<file path="config.mk">
export PLATFORM = ihp-sg13g2
export DESIGN_NAME = seg_scan_ctrl
export DESIGN_NICKNAME = d
export VERILOG_FILES = /design/src/rtl/seg_scan_ctrl.sv
export SDC_FILE = /design/constraint.sdc
export NUM_CORES = 1
export LEC_CHECK = 0
export ABC_AREA = 1
export ABC_CLOCK_PERIOD_IN_PS = 3200
export BUFFER_PORTS_ARGS = -buffer_cell sg13g2_buf_4
export CAP_MARGIN = 40
export CORE_MARGIN = 30
export CORE_UTILIZATION = 45
export CTS_BUF_LIST = sg13g2_buf_8
export DETAILED_ROUTE_END_ITERATION = 8
export GPL_TIMING_DRIVEN = 0
export PLACE_DENSITY = 0.68
export SLEW_MARGIN = 20
export SYNTH_ARGS = -nofsm -noshare
export SYNTH_HDL_FRONTEND = slang
export SYNTH_SLANG_ARGS = --single-unit
</file>
<file path="constraint.sdc">
create_clock -name clk -period 3.2 [get_ports clk]
set_clock_uncertainty 0.2 [all_clocks]
set_input_delay 0.16 -clock clk [delete_from_list [all_inputs] [get_ports clk]]
set_output_delay 0.16 -clock clk [all_outputs]
set_load 0.02 [all_outputs]
</file>
<file path="src/rtl/seg_scan_ctrl.sv">
// Time-multiplexed scan controller for an N-digit common-anode 7-segment display.
// Double-buffers the displayed value and optionally blanks leading zero digits.
module seg_scan_ctrl #(
  parameter int unsigned NUM_DIGITS = 4,
  parameter int unsigned ON_CYC     = 8,
  parameter int unsigned GAP_CYC    = 2
) (
  input  logic                    clk,
  input  logic                    reset,
  input  logic                    load,
  input  logic [4*NUM_DIGITS-1:0] load_data,
  input  logic                    lz_en,
  output logic                    load_ack,
  output logic [3:0]              digit_code,
  input  logic [6:0]              seg_in,
  output logic [6:0]              seg_out,
  output logic [NUM_DIGITS-1:0]   an,
  output logic                    frame_start
);

  localparam int unsigned CntMax = (ON_CYC > GAP_CYC) ? ON_CYC : GAP_CYC;
  localparam int unsigned CntW   = $clog2(CntMax + 1);
  localparam int unsigned IdxW   = $clog2(NUM_DIGITS);
  localparam int unsigned DataW  = 4 * NUM_DIGITS;

  typedef enum logic {StGap, StShow} state_e;

  state_e          state_q, state_d;
  logic [CntW-1:0] cnt_q, cnt_d;
  logic [IdxW-1:0] idx_q, idx_d;
  logic            gap_enter, show_enter, wrap;

  logic [DataW-1:0]      active_q, pending_q, active_next;
  logic                  pend_valid_q;
  logic [NUM_DIGITS-1:0] blank_vec;
  logic                  blank_cur;

  logic [NUM_DIGITS-1:0] an_q, an_d;
  logic [3:0]            code_q, code_d;
  logic                  lit_q, lit_d;
  logic                  ack_q, ack_d;
  logic                  fs_q, fs_d;

  // State register
  always_ff @(posedge clk) begin
    if (reset) begin
      state_q <= StGap;
      cnt_q   <= '0;
      idx_q   <= '0;
    end else begin
      state_q <= state_d;
      cnt_q   <= cnt_d;
      idx_q   <= idx_d;
    end
  end

  // Next-state logic
  always_comb begin
    state_d    = state_q;
    cnt_d      = cnt_q + 1'b1;
    idx_d      = idx_q;
    gap_enter  = 1'b0;
    show_enter = 1'b0;
    wrap       = 1'b0;
    unique case (state_q)
      StGap: begin
        if (cnt_q == CntW'(GAP_CYC - 1)) begin
          state_d    = StShow;
          cnt_d      = '0;
          show_enter = 1'b1;
        end
      end
      StShow: begin
        if (cnt_q == CntW'(ON_CYC - 1)) begin
          state_d   = StGap;
          cnt_d     = '0;
          gap_enter = 1'b1;
          if (idx_q == IdxW'(NUM_DIGITS - 1)) begin
            idx_d = '0;
            wrap  = 1'b1;
          end else begin
            idx_d = idx_q + 1'b1;
          end
        end
      end
    endcase
  end

  // A digit is blanked when it and every more significant nibble are zero.
  always_comb begin
    logic zero_run;
    zero_run  = 1'b1;
    blank_vec = '0;
    for (int i = NUM_DIGITS - 1; i >= 0; i--) begin
      zero_run     = zero_run & (active_q[4*i +: 4] == 4'h0);
      blank_vec[i] = lz_en & zero_run & (i != 0);
    end
  end

  assign blank_cur   = blank_vec[idx_q];
  assign active_next = (wrap && pend_valid_q) ? pending_q : active_q;

  // Output logic
  always_comb begin
    an_d   = an_q;
    code_d = code_q;
    lit_d  = lit_q;
    ack_d  = wrap & pend_valid_q;
    fs_d   = wrap;
    if (show_enter) begin
      lit_d = ~blank_cur;
      an_d  = blank_cur ? '1 : ~(NUM_DIGITS'(1) << idx_q);
    end
    if (gap_enter) begin
      lit_d  = 1'b0;
      an_d   = '1;
      // Uses the post-transfer value so digit 0 of a new frame shows fresh data.
      code_d = active_next[4*idx_d +: 4];
    end
  end

  always_ff @(posedge clk) begin
    if (reset) begin
      active_q     <= '0;
      pending_q    <= '0;
      pend_valid_q <= 1'b0;
      an_q         <= '1;
      code_q       <= '0;
      lit_q        <= 1'b0;
      ack_q        <= 1'b0;
      fs_q         <= 1'b0;
    end else begin
      active_q <= active_next;
      if (wrap) begin
        pend_valid_q <= 1'b0;
      end
      // A load on the transfer cycle lands in pending after the old value moves out.
      if (load) begin
        pending_q    <= load_data;
        pend_valid_q <= 1'b1;
      end
      an_q   <= an_d;
      code_q <= code_d;
      lit_q  <= lit_d;
      ack_q  <= ack_d;
      fs_q   <= fs_d;
    end
  end

  assign an          = an_q;
  assign digit_code  = code_q;
  assign load_ack    = ack_q;
  assign frame_start = fs_q;
  assign seg_out     = lit_q ? seg_in : 7'h7F;

endmodule

</file>
==> results of run 1 <==
## critical path: cells and delay by family, from the launching register on
kind / cells / cell delay [ps]
buffers and inverters: 2 / 280
AND/OR/NAND/NOR: 11 / 1160
flip-flops: 1 / 220
## area by class of cell
type                    instances  area (µm²)
plain buffers                  11       87.09
clock buffers                   9       212.3
clock inverters                 5       27.22
fillers                       538        3741
inverters                      30       163.3
multi-input cells             186        1628
flip-flops and latches         51        2498
tie cells                      51       370.1
repair buffers                 69       943.5
## timing repair
item,CTS,global route
hold buffers,16,0
endpoints found under the hold margin,16,0
setup buffers,0,0
## synthesized netlist by cell type
master	number	area, µm²
sg13g2_a21oi_1	33	299.4
sg13g2_and2_1	2	18.14
sg13g2_and3_1	4	50.80
sg13g2_buf_1	10	72.58
sg13g2_buf_4	1	14.52
sg13g2_dfrbpq_1	51	2498
sg13g2_inv_1	30	163.3
sg13g2_nand2_1	49	355.6
sg13g2_nand2_2	1	10.89
sg13g2_nand2b_1	10	90.72
sg13g2_nand3_1	40	362.9
sg13g2_nand3b_1	1	12.70
sg13g2_nor2_1	11	79.83
sg13g2_nor2_2	1	10.89
sg13g2_nor2b_1	1	9.072
sg13g2_nor2b_2	1	12.70
sg13g2_nor3_1	4	36.29
sg13g2_nor3_2	2	32.66
sg13g2_nor4_1	2	21.77
sg13g2_o21ai_1	23	208.7
sg13g2_or4_1	1	14.52
sg13g2_tiehi	1	7.258
## sequential cells by signal, indices dropped and copies added (netlist names), 2 cells and up
| signal | cells |
|---|---|
| idx_q | 2 |
| active_q | 16 |
| digit_code | 4 |
| cnt_q | 4 |
| pending_q | 16 |
| an | 4 |
## per-stage QoR
stage	total power (µW)	utilization [%]	instance area, µm²	std cells	hold WS (ps)
2_1_floorplan	935.3	-	4746	329	58.81
3_3_place_gp	970.1	55.23	5342	370	88.62
3_5_place_dp	976.9	56.14	5429	382	86.46
4_1_cts	1359	61.31	5929	412	70.31
5_1_grt	1391	61.31	5929	412	104.0
6_report	1349	61.31	5929	412	81.82
## routing by layer
| metal | track usage [%] | wire length, µm | share of wire (%) |
|---|---|---|---|
| Metal4 | 0 | 203 | 2.2 |
| Metal2 | 12.90 | 5011 | 53 |
| Metal5 | 0 | 0 | 0 |
| Metal3 | 8.234 | 4195 | 45 |
## cells by family (layout without fill, tap and decap cells)
| family | Yosys count | count (layout) |
|---|---|---|
| buffers and inverters | 41 | 124 |
| DFF | 51 | 51 |
| other | 1 | 51 |
| AOI/OAI and AO/OA | 56 | 56 |
| and+or+nand+nor | 130 | 130 |
## worst min path at each step
| stage | start | slack [ps] | end | cells after the start |
|---|---|---|---|---|
| after floorplan | load_data[14] | 60 | pending_q[14] | 2 |
| after global placement | digit_code[1] | 90 | digit_code[1] | 2 |
| after detailed placement | digit_code[2] | 90 | digit_code[2] | 2 |
| after CTS | load | 70 | pending_q[15] | 3 |
| after global routing | load | 100 | pending_q[15] | 3 |
| final | load | 80 | pending_q[15] | 3 |
## report_power, final
part	internal [µW]	switching, µW
Sequential	881	8.75
Combinational	45.9	46.4
Clock	212	156
==> out/results.ini, run 1 <==
[setup_path]
r2r_slack_ps=1220
worst_path_cell_trace=nand2_1 -> nor2b_2 -> nand3_1 -> nor3_2 -> nand2_2 -> buf_4 -> buf_1 -> nand2_1 -> nand3_1 -> nand3_1 -> nand2_1 -> nand2_1 -> nand2_1
timing.critical_path.fanout_max=8
endpoint_kind=register
cp-endpoint=digit_code[1]
crit_arrival_ps=1840
cp-start-kind=register
max_stage_delay_ps=270
critPathSlowestCell=sg13g2_nor3_2
timing.reg2reg.worst_path_depth=13
worst_path_most_repeated_cell=sg13g2_nand2_1
critical_path_startpoint=cnt_q[0]
crit-reg2reg-launch=cnt_q[0]
criticalPathCategory=register to register
cp_data_required_time_ps=3060
critical_path.reg2reg.endpoint=digit_code[1]

[cts]
cts-buffers-inserted=9
clkLatencyLatePin_ps=170
cts-root-to-sink-buffers=2
cts_root_buffer=sg13g2_buf_8
clkTransAtPathRegs_ps=30
cts_tree=built
clkSinkCount=51
htree_levels=3
resize_count_post_cts=0

[drt]
totalWireLength_um=9410
wirelength_per_cell_um=22.84
route.detailed.drc=0
number_of_vias_per_cell=5.218
drtIter0Drc=102
overall_via_count_from_detail_route=2150
first_pass_iters=4
drtAntennaViolNets=0

[synthesis]
synth_warnings=1
mappedNetlistArea_um2=4384
synth_area_per_cell_um2=15.71
synthDistinctLibCells=22
synth_seq_cells=51
post_synth_xor_area_fraction_pct=0
seq_area_frac_synth_pct=57.00
synth_comb_area_leader=simple AND/OR/NAND/NOR gates
post_synth_inst_count=279
yosys-mux-area-fraction_pct=0
synth_compound_gate_area_share_pct=11.59
yosys.area_share.simple_pct=25.54

[finish]
most-common-layout-cells=sg13g2_dfrbpq_1, sg13g2_tiehi, sg13g2_nand2_1
areaGrowthSynthToFinish_pct=35.26
fin_nets=436
layout_cell_share_with_drive_strength_beyond_1_pct=13.59
n_antenna_cell=0

[timing]
finalSetupViolCount=0
setup_total_negative_slack_ps=0
hold_viol_final=0
timing.final.crit_period_ps=1977
timing.final.crit_share_pct=61.78
fanout_violations=0
worst_pin_slew_ps=288.0
timing.slew.headroom_pct=88.51
fmaxAchievable_mhz=505.8
maxSlewViolCount=0
final_critical_path_setup_slack_ps=1223
rsz0062_at_grt=no

[floorplan]
chipWidth_um=158.7
floorplan.die.height_um=158.7
initial_utilization_pct=45.33
std_cell_rows=26
ioPinCount=44
design.die.area_um2=25190
tapCellCount=0
core_um2=9671

[outcome]
run_status=finished clean

[place]
numPortBuffers=41
place.gp.congestion=0.5484
hpwl_um=7514
detailedPlace.worstSlack_ps=1230

[worst_hold_path]
timing.hold.worst.class=primary input to register

[flow_run]
drv.max_cap_violation_count=0

[grt]
maximum_number_of_pins_on_one_net_before_global_route_repair=9
via_count_of_the_first_global_routing_pass=2239
grt_use_total_pct=5.155
initial_antenna_violation_count=0
first_pass_grt_wire_length_um=14630
gr-total-overflow=0

[pwr]
power_density_nw_per_um2=227.5
ir_drop_mv=2.572
p_leak_uw=0.2632

Note: power is estimated with default switching activity, not from simulation.
==> inputs of run 2 (changes only) <==
--- a/config.mk
+++ b/config.mk
@@ -5,8 +5,8 @@
 export SDC_FILE = /design/constraint.sdc
 export NUM_CORES = 1
 export LEC_CHECK = 0
-export ABC_AREA = 1
-export ABC_CLOCK_PERIOD_IN_PS = 3200
+export ABC_AREA = 0
+export ABC_CLOCK_PERIOD_IN_PS = 1900
 export BUFFER_PORTS_ARGS = -buffer_cell sg13g2_buf_4
 export CAP_MARGIN = 40
 export CORE_MARGIN = 30
@@ -14,7 +14,7 @@
 export CTS_BUF_LIST = sg13g2_buf_8
 export DETAILED_ROUTE_END_ITERATION = 8
 export GPL_TIMING_DRIVEN = 0
-export PLACE_DENSITY = 0.68
+export PLACE_DENSITY = 0.67
 export SLEW_MARGIN = 20
 export SYNTH_ARGS = -nofsm -noshare
 export SYNTH_HDL_FRONTEND = slang
==> constraint.sdc (replaced) <==
create_clock -name clk -period 1.9 [get_ports clk]
set_clock_uncertainty 0.2 [all_clocks]
set_input_delay 0.095 -clock clk [delete_from_list [all_inputs] [get_ports clk]]
set_output_delay 0.095 -clock clk [all_outputs]
set_load 0.02 [all_outputs]
==> out/results.ini, run 2 <==
[grt]
globalRoutemetal2Util_pct=12.73  ; was 12.90%
grt_use_total_pct=5.131  ; was 5.155%
gr-max-usage-layer=Metal2  ; unchanged
gr-total-overflow=0  ; unchanged
metal3_track_demand_over_resource_in_global_routing_pct=8.275  ; was 8.234%
maximum_number_of_pins_on_one_net_before_global_route_repair=9  ; unchanged
via_count_of_the_first_global_routing_pass=2276  ; was 2,239
initial_antenna_violation_count=0  ; unchanged
first_pass_grt_wire_length_um=14800  ; was 14,630 µm
groute.layer.metal4.usage_pct=0  ; unchanged

[cts]
cts-root-to-sink-buffers=2  ; unchanged
resize_count_post_cts=0  ; unchanged
cts_tree=built  ; unchanged
htree_levels=3  ; unchanged
clkSinkCount=51  ; unchanged
clkTransAtPathRegs_ps=30  ; about the same
cts_root_buffer=sg13g2_buf_8  ; unchanged
post-cts-setup-buffer-count=0  ; unchanged
post_cts_hold_buffer_count=21  ; was 16
clkLatencyLatePin_ps=180  ; was 170 ps
cts-buffers-inserted=9  ; unchanged

[floorplan]
floorplan.die.height_um=160.7  ; was 158.7 µm
std_cell_rows=26  ; unchanged
initial_utilization_pct=46.28  ; was 45.33%
tapCellCount=0  ; unchanged
core_um2=9859  ; was 9671 µm²
design.die.area_um2=25820  ; was 25,190 µm²
chipWidth_um=160.7  ; was 158.7 µm
ioPinCount=44  ; unchanged

[finish]
layout_cell_share_with_drive_strength_beyond_1_pct=19.07  ; was 13.59%
areaGrowthSynthToFinish_pct=36.30  ; was 35.26%
top_regs=active_q (16), pending_q (16)  ; unchanged
fin_nets=433  ; was 436
most-common-layout-cells=sg13g2_dfrbpq_1, sg13g2_tiehi, sg13g2_nand2_1  ; unchanged
final_core_utilization_pct=63.08  ; was 61.31%
finalInstanceArea_um2=6220  ; was 5929 µm²
n_antenna_cell=0  ; unchanged

[pwr]
power_density_nw_per_um2=367.3  ; was 227.5 nW/µm²
p_total_uw=2284  ; was 1349 µW
ir_drop_mv=7.116  ; was 2.572 mV
p_leak_uw=0.2669  ; was 0.2632 µW

[setup_path]
path_buf_inv=6  ; was 2
top_cell_family_by_delay_on_the_critical_path=buffers and inverters  ; was simple AND/OR/NAND/NOR gates
worst-path-stages=7  ; was 13
cp_data_required_time_ps=1760  ; was 3060 ps
endpoint_kind=register  ; unchanged
timing.reg2reg.worst_path_depth=8  ; was 13
crit_arrival_ps=1640  ; was 1840 ps
worst_path_cell_trace=dlygate4sd3_1 -> buf_1 -> buf_1 -> buf_1 -> buf_1 -> a21oi_1 -> dlygate4sd3_1  ; was nand2_1 -> nor2b_2 -> nand3_1 -> nor3_2 -> nand2_2 -> buf_4 -> buf_1 -> nand2_1 -> nand3_1 -> nand3_1 -> nand2_1 -> nand2_1 -> nand2_1
cp-start-kind=primary input  ; was register
critPathSlowestCell=sg13g2_dlygate4sd3_1  ; was sg13g2_nor3_2
criticalPathCategory=primary input to register  ; was register to register
timing.critical_path.fanout_max=8  ; unchanged
max_stage_delay_ps=390  ; was 270 ps
worst_path_most_repeated_cell=sg13g2_buf_1  ; was sg13g2_nand2_1

[timing]
timing.final.crit_period_ps=1780
worst_pin_slew_ps=413.5  ; was 288.0 ps
rsz0062_at_grt=no  ; unchanged
timing.final.crit_share_pct=93.71
fanout_violations=0  ; unchanged
maxSlewViolCount=0  ; unchanged
fmaxAchievable_mhz=561.7
timing.slew.headroom_pct=83.51  ; was 88.51%
setup_total_negative_slack_ps=0  ; unchanged
finalSetupViolCount=0  ; unchanged
hold_viol_final=0  ; unchanged

[place]
hpwl_um=7301  ; was 7514 µm
post_dp_cell_area_um2=5637  ; was 5429 µm²
numPortBuffers=42  ; was 41
place.gp.congestion=0.5536  ; was 0.5484

[synthesis]
post-synth-top-area-fraction_pct=54.75  ; was 57.00%
netlist_top_cells_count=sg13g2_dfrbpq_1, sg13g2_nand2_1, sg13g2_a21oi_1  ; was sg13g2_dfrbpq_1, sg13g2_nand2_1, sg13g2_nand3_1
yosys.cell_count.top_type=sg13g2_dfrbpq_1  ; unchanged
synth_largest_area_cell=sg13g2_dfrbpq_1  ; unchanged
synth_warnings=1  ; unchanged
synth_seq_cells=51  ; unchanged
primary_ff_master_synth=sg13g2_dfrbpq_1  ; unchanged
synthDistinctLibCells=31  ; was 22
mappedNetlistArea_um2=4563  ; was 4384 µm²
seq_area_frac_synth_pct=54.75  ; was 57.00%
post_synth_inst_count=268  ; was 279
synth_area_per_cell_um2=17.03  ; was 15.71 µm²
synth.area.top_cells=sg13g2_dfrbpq_1, sg13g2_nand2_1, sg13g2_a21oi_1  ; was sg13g2_dfrbpq_1, sg13g2_nand3_1, sg13g2_nand2_1

[drt]
overall_via_count_from_detail_route=2207  ; was 2,150
drtIter0Drc=102  ; unchanged
wirelength_per_cell_um=23.27  ; was 22.84 µm
first_pass_iters=4  ; unchanged
number_of_vias_per_cell=5.396  ; was 5.218
totalWireLength_um=9519  ; was 9410 µm
route.detailed.drc=0  ; unchanged
drtAntennaViolNets=0  ; unchanged

[flow_run]
drv.max_cap_violation_count=0  ; unchanged

[worst_hold_path]
worst_hold_path_depth=4  ; was 3
timing.hold.worst.class=primary input to register  ; unchanged

[outcome]
run_status=finished clean  ; unchanged

-- run 2: routing by layer --
metal   wire length, µm  share of wire [%]
Metal3             4341                 46
Metal4              236                2.5
Metal5                0                  0
Metal2             4942                 52
-- run 2: final timing paths --
kind,start,to,slack [ps]
max,reset,pending_q[15],120
min,load,pending_q[2],20
max reg2reg,cnt_q[0],active_q[8],210
min reg2reg,pending_q[13],active_q[13],90
-- run 2: cell type report --
type | count | area [µm²]
fill | 498 | 3640
buffer | 19 | 183.3
inverter | 5 | 27.22
timing repair buffer | 77 | 1054
sequential | 51 | 2498
clock buffer | 9 | 212.3
multi-input combinational | 192 | 1847
tie | 51 | 370.1
clock inverter | 5 | 27.22
-- run 2: cell families after synthesis --
| logic type | Yosys count | synth area share, % |
|---|---|---|
| other | 1 | 0.1590 |
| buffers and inverters | 24 | 4.612 |
| DFF | 51 | 54.75 |
| xor gates and xnor gates | 4 | 1.272 |
| and+or+nand+nor | 122 | 22.74 |
| muxes | 4 | 2.465 |
| AOI/OAI and AO/OA | 62 | 13.99 |
-- run 2: metrics by stage --
step                cells  setup WS (ps)  hold slack, ps
global route          409          70.28           16.63
CTS                   409          165.3           11.58
floorplan             318          641.1          0.5820
global placement      360          478.0           67.25
detailed placement    374          211.9           73.23
finish                409          119.6           20.17
-- run 2: where the power goes --
group	internal, µW	switching [µW]	total, µW
Clock	356	267	624
Combinational	88.2	76.1	164
Sequential	1480	18.6	1500
Total	1920	362	2280
-- run 2: tightest hold or removal path, delay by kind of cell --
kind	cells	cell delay [ps]
buffers and inverters	2	180
and+or+nand+nor	1	50
AOI/OAI and AO/OA	1	50
==> inputs of run 3 (changes only) <==
--- a/config.mk
+++ b/config.mk
@@ -14,6 +14,7 @@
 export CTS_BUF_LIST = sg13g2_buf_8
 export DETAILED_ROUTE_END_ITERATION = 8
 export GPL_TIMING_DRIVEN = 0
+export MAX_ROUTING_LAYER = Metal4
 export PLACE_DENSITY = 0.67
 export SLEW_MARGIN = 20
 export SYNTH_ARGS = -nofsm -noshare
==> out/results.ini, run 3 (same netlist as run 2, synthesis figures left out) <==
[grt]
first_pass_grt_wire_length_um=14890  ; was 14,800 µm
grt_use_total_pct=7.114  ; was 5.131%
via_count_of_the_first_global_routing_pass=2297  ; was 2,276
initial_antenna_violation_count=0  ; unchanged
gr-total-overflow=0  ; unchanged
maximum_number_of_pins_on_one_net_before_global_route_repair=9  ; unchanged

[cts]
clkSinkCount=51  ; unchanged
clkTransAtPathRegs_ps=30  ; about the same
cts_tree=built  ; unchanged
post-cts-setup-buffer-count=0  ; unchanged
cts_root_buffer=sg13g2_buf_8  ; unchanged
clkLatencyLatePin_ps=180  ; about the same
htree_levels=3  ; unchanged
cts-buffers-inserted=9  ; unchanged
cts-root-to-sink-buffers=2  ; unchanged

[floorplan]
chipWidth_um=160.7  ; unchanged
design.die.area_um2=25820  ; unchanged
floorplan.die.height_um=160.7  ; unchanged
std_cell_rows=26  ; unchanged
tapCellCount=0  ; unchanged
ioPinCount=44  ; unchanged
initial_utilization_pct=46.28  ; unchanged
core_um2=9859  ; unchanged

[worst_hold_path]
timing.hold.worst.class=primary input to register  ; unchanged

[timing]
setup_total_negative_slack_ps=0  ; unchanged
rsz0062_at_grt=no  ; unchanged
maxSlewViolCount=0  ; unchanged
finalSetupViolCount=0  ; unchanged
fmaxAchievable_mhz=567.8  ; was 561.7 MHz
worst_pin_slew_ps=431.7  ; was 413.5 ps
timing.final.crit_share_pct=92.69  ; was 93.71%
timing.final.crit_period_ps=1761  ; was 1780 ps
timing.slew.headroom_pct=82.78  ; was 83.51%
hold_viol_final=0  ; unchanged
fanout_violations=0  ; unchanged

[drt]
route.detailed.drc=0  ; unchanged
wirelength_metal2_um=4935  ; was 4942 µm
totalWireLength_um=9496  ; was 9519 µm
drtAntennaViolNets=0  ; unchanged
first_pass_iters=4  ; unchanged
overall_via_count_from_detail_route=2194  ; was 2,207
wirelength_per_cell_um=23.22  ; was 23.27 µm
route.metal4.wl_um=240  ; was 236 µm
number_of_vias_per_cell=5.364  ; was 5.396
drtIter0Drc=107  ; was 102
metal3WireLength_um=4321  ; was 4341 µm

[place]
numPortBuffers=42  ; unchanged
placed_cells_incl_taps=374  ; unchanged
hpwl_um=7301  ; unchanged
place.gp.congestion=0.6910  ; was 0.5536

[finish]
fillerInstances=498  ; unchanged
most-common-layout-cells=sg13g2_dfrbpq_1, sg13g2_tiehi, sg13g2_nand2_1  ; unchanged
fin_nets=433  ; unchanged
layout_cell_share_with_drive_strength_beyond_1_pct=19.07  ; unchanged
areaGrowthSynthToFinish_pct=36.30  ; unchanged
n_antenna_cell=0  ; unchanged
top_regs=active_q (16), pending_q (16)  ; unchanged
instances_no_fill=409  ; unchanged

[setup_path]
criticalPathCategory=primary input to register  ; unchanged
cp-start-kind=primary input  ; unchanged
worst_path_most_repeated_cell=sg13g2_buf_1  ; unchanged
timing.critical_path.fanout_max=8  ; unchanged
cp_data_required_time_ps=1760  ; about the same
endpoint_kind=register  ; unchanged
crit_arrival_ps=1620  ; was 1640 ps
top_cell_family_by_delay_on_the_critical_path=buffers and inverters  ; unchanged
path_buf_inv=6  ; unchanged
critPathSlowestCell=sg13g2_dlygate4sd3_1  ; unchanged
worst_path_cell_trace=dlygate4sd3_1 -> buf_1 -> buf_1 -> buf_1 -> buf_1 -> a21oi_1 -> dlygate4sd3_1  ; unchanged
max_stage_delay_ps=390  ; about the same

[pwr]
p_total_uw=2281  ; was 2284 µW
p_leak_uw=0.2669  ; unchanged
power_density_nw_per_um2=366.7  ; was 367.3 nW/µm²
ir_drop_mv=6.978  ; was 7.116 mV

[outcome]
run_status=finished clean  ; unchanged

[flow_run]
drv.max_cap_violation_count=0  ; unchanged

## run 3: cell counts in the layout (fill, tap and decap cells not counted)
Identical to the previous run, type by type.
## run 3: what timing repair did
action	in CTS	in global routing
endpoints found under the hold margin	18	0
resized for setup	0	0
hold buffers	21	0
## run 3: final timing paths
path                  from       endpoint  slack, ps  cells after the start
max reg2reg       cnt_q[0]    active_q[8]        220                      8
max                  reset  pending_q[15]        140                      7
min reg2reg  pending_q[12]   active_q[12]         90                      2
min                   load   pending_q[2]         20                      4
## run 3: stage by stage
stage | setup WS (ps) | cell area (µm²) | util [%] | hold WS [ps]
after CTS | 165.3 | 6220 | 63.08 | 11.58
final | 138.9 | 6220 | 63.08 | 21.38
after global routing | 70.41 | 6220 | 63.08 | 19.62
after global placement | 478.0 | 5536 | 56.15 | 67.25
after floorplan | 641.1 | 4926 | - | 0.5820
after detailed placement | 211.9 | 5637 | 57.18 | 73.23
## run 3: final cells by class
type	count	area (µm²)	share of cell area, %
repair buffers	77	1054	16.95
plain buffers	19	183.3	2.946
inverters	5	27.22	0.4376
clock inverters	5	27.22	0.4376
multi-input cells	192	1847	29.70
tie cells	51	370.1	5.951
clock buffers	9	212.3	3.413
flip-flops and latches	51	2498	40.17
## run 3: worst register-to-register path: cells and delay by family, from the launching register on
kind | cells | stage delay, ps
flops | 1 | 240
compound gates | 1 | 70
buf+inv | 3 | 390
simple gates | 4 | 650
## run 3: metal layers
layer	part of all wire, %	track usage [%]	vias up
Metal1	-	-	1172
Metal2	52	12.91	987
Metal3	46	8.141	35
Metal4	2.5	0	0
Metal5	0	-	-
## run 3: power by group
| part | internal, µW | switching, µW | total, µW |
|---|---|---|---|
| Sequential | 1480 | 18.3 | 1500 |
| Combinational | 88.2 | 75.8 | 164 |
| Clock | 356 | 264 | 620 |
| Total | 1920 | 358 | 2280 |
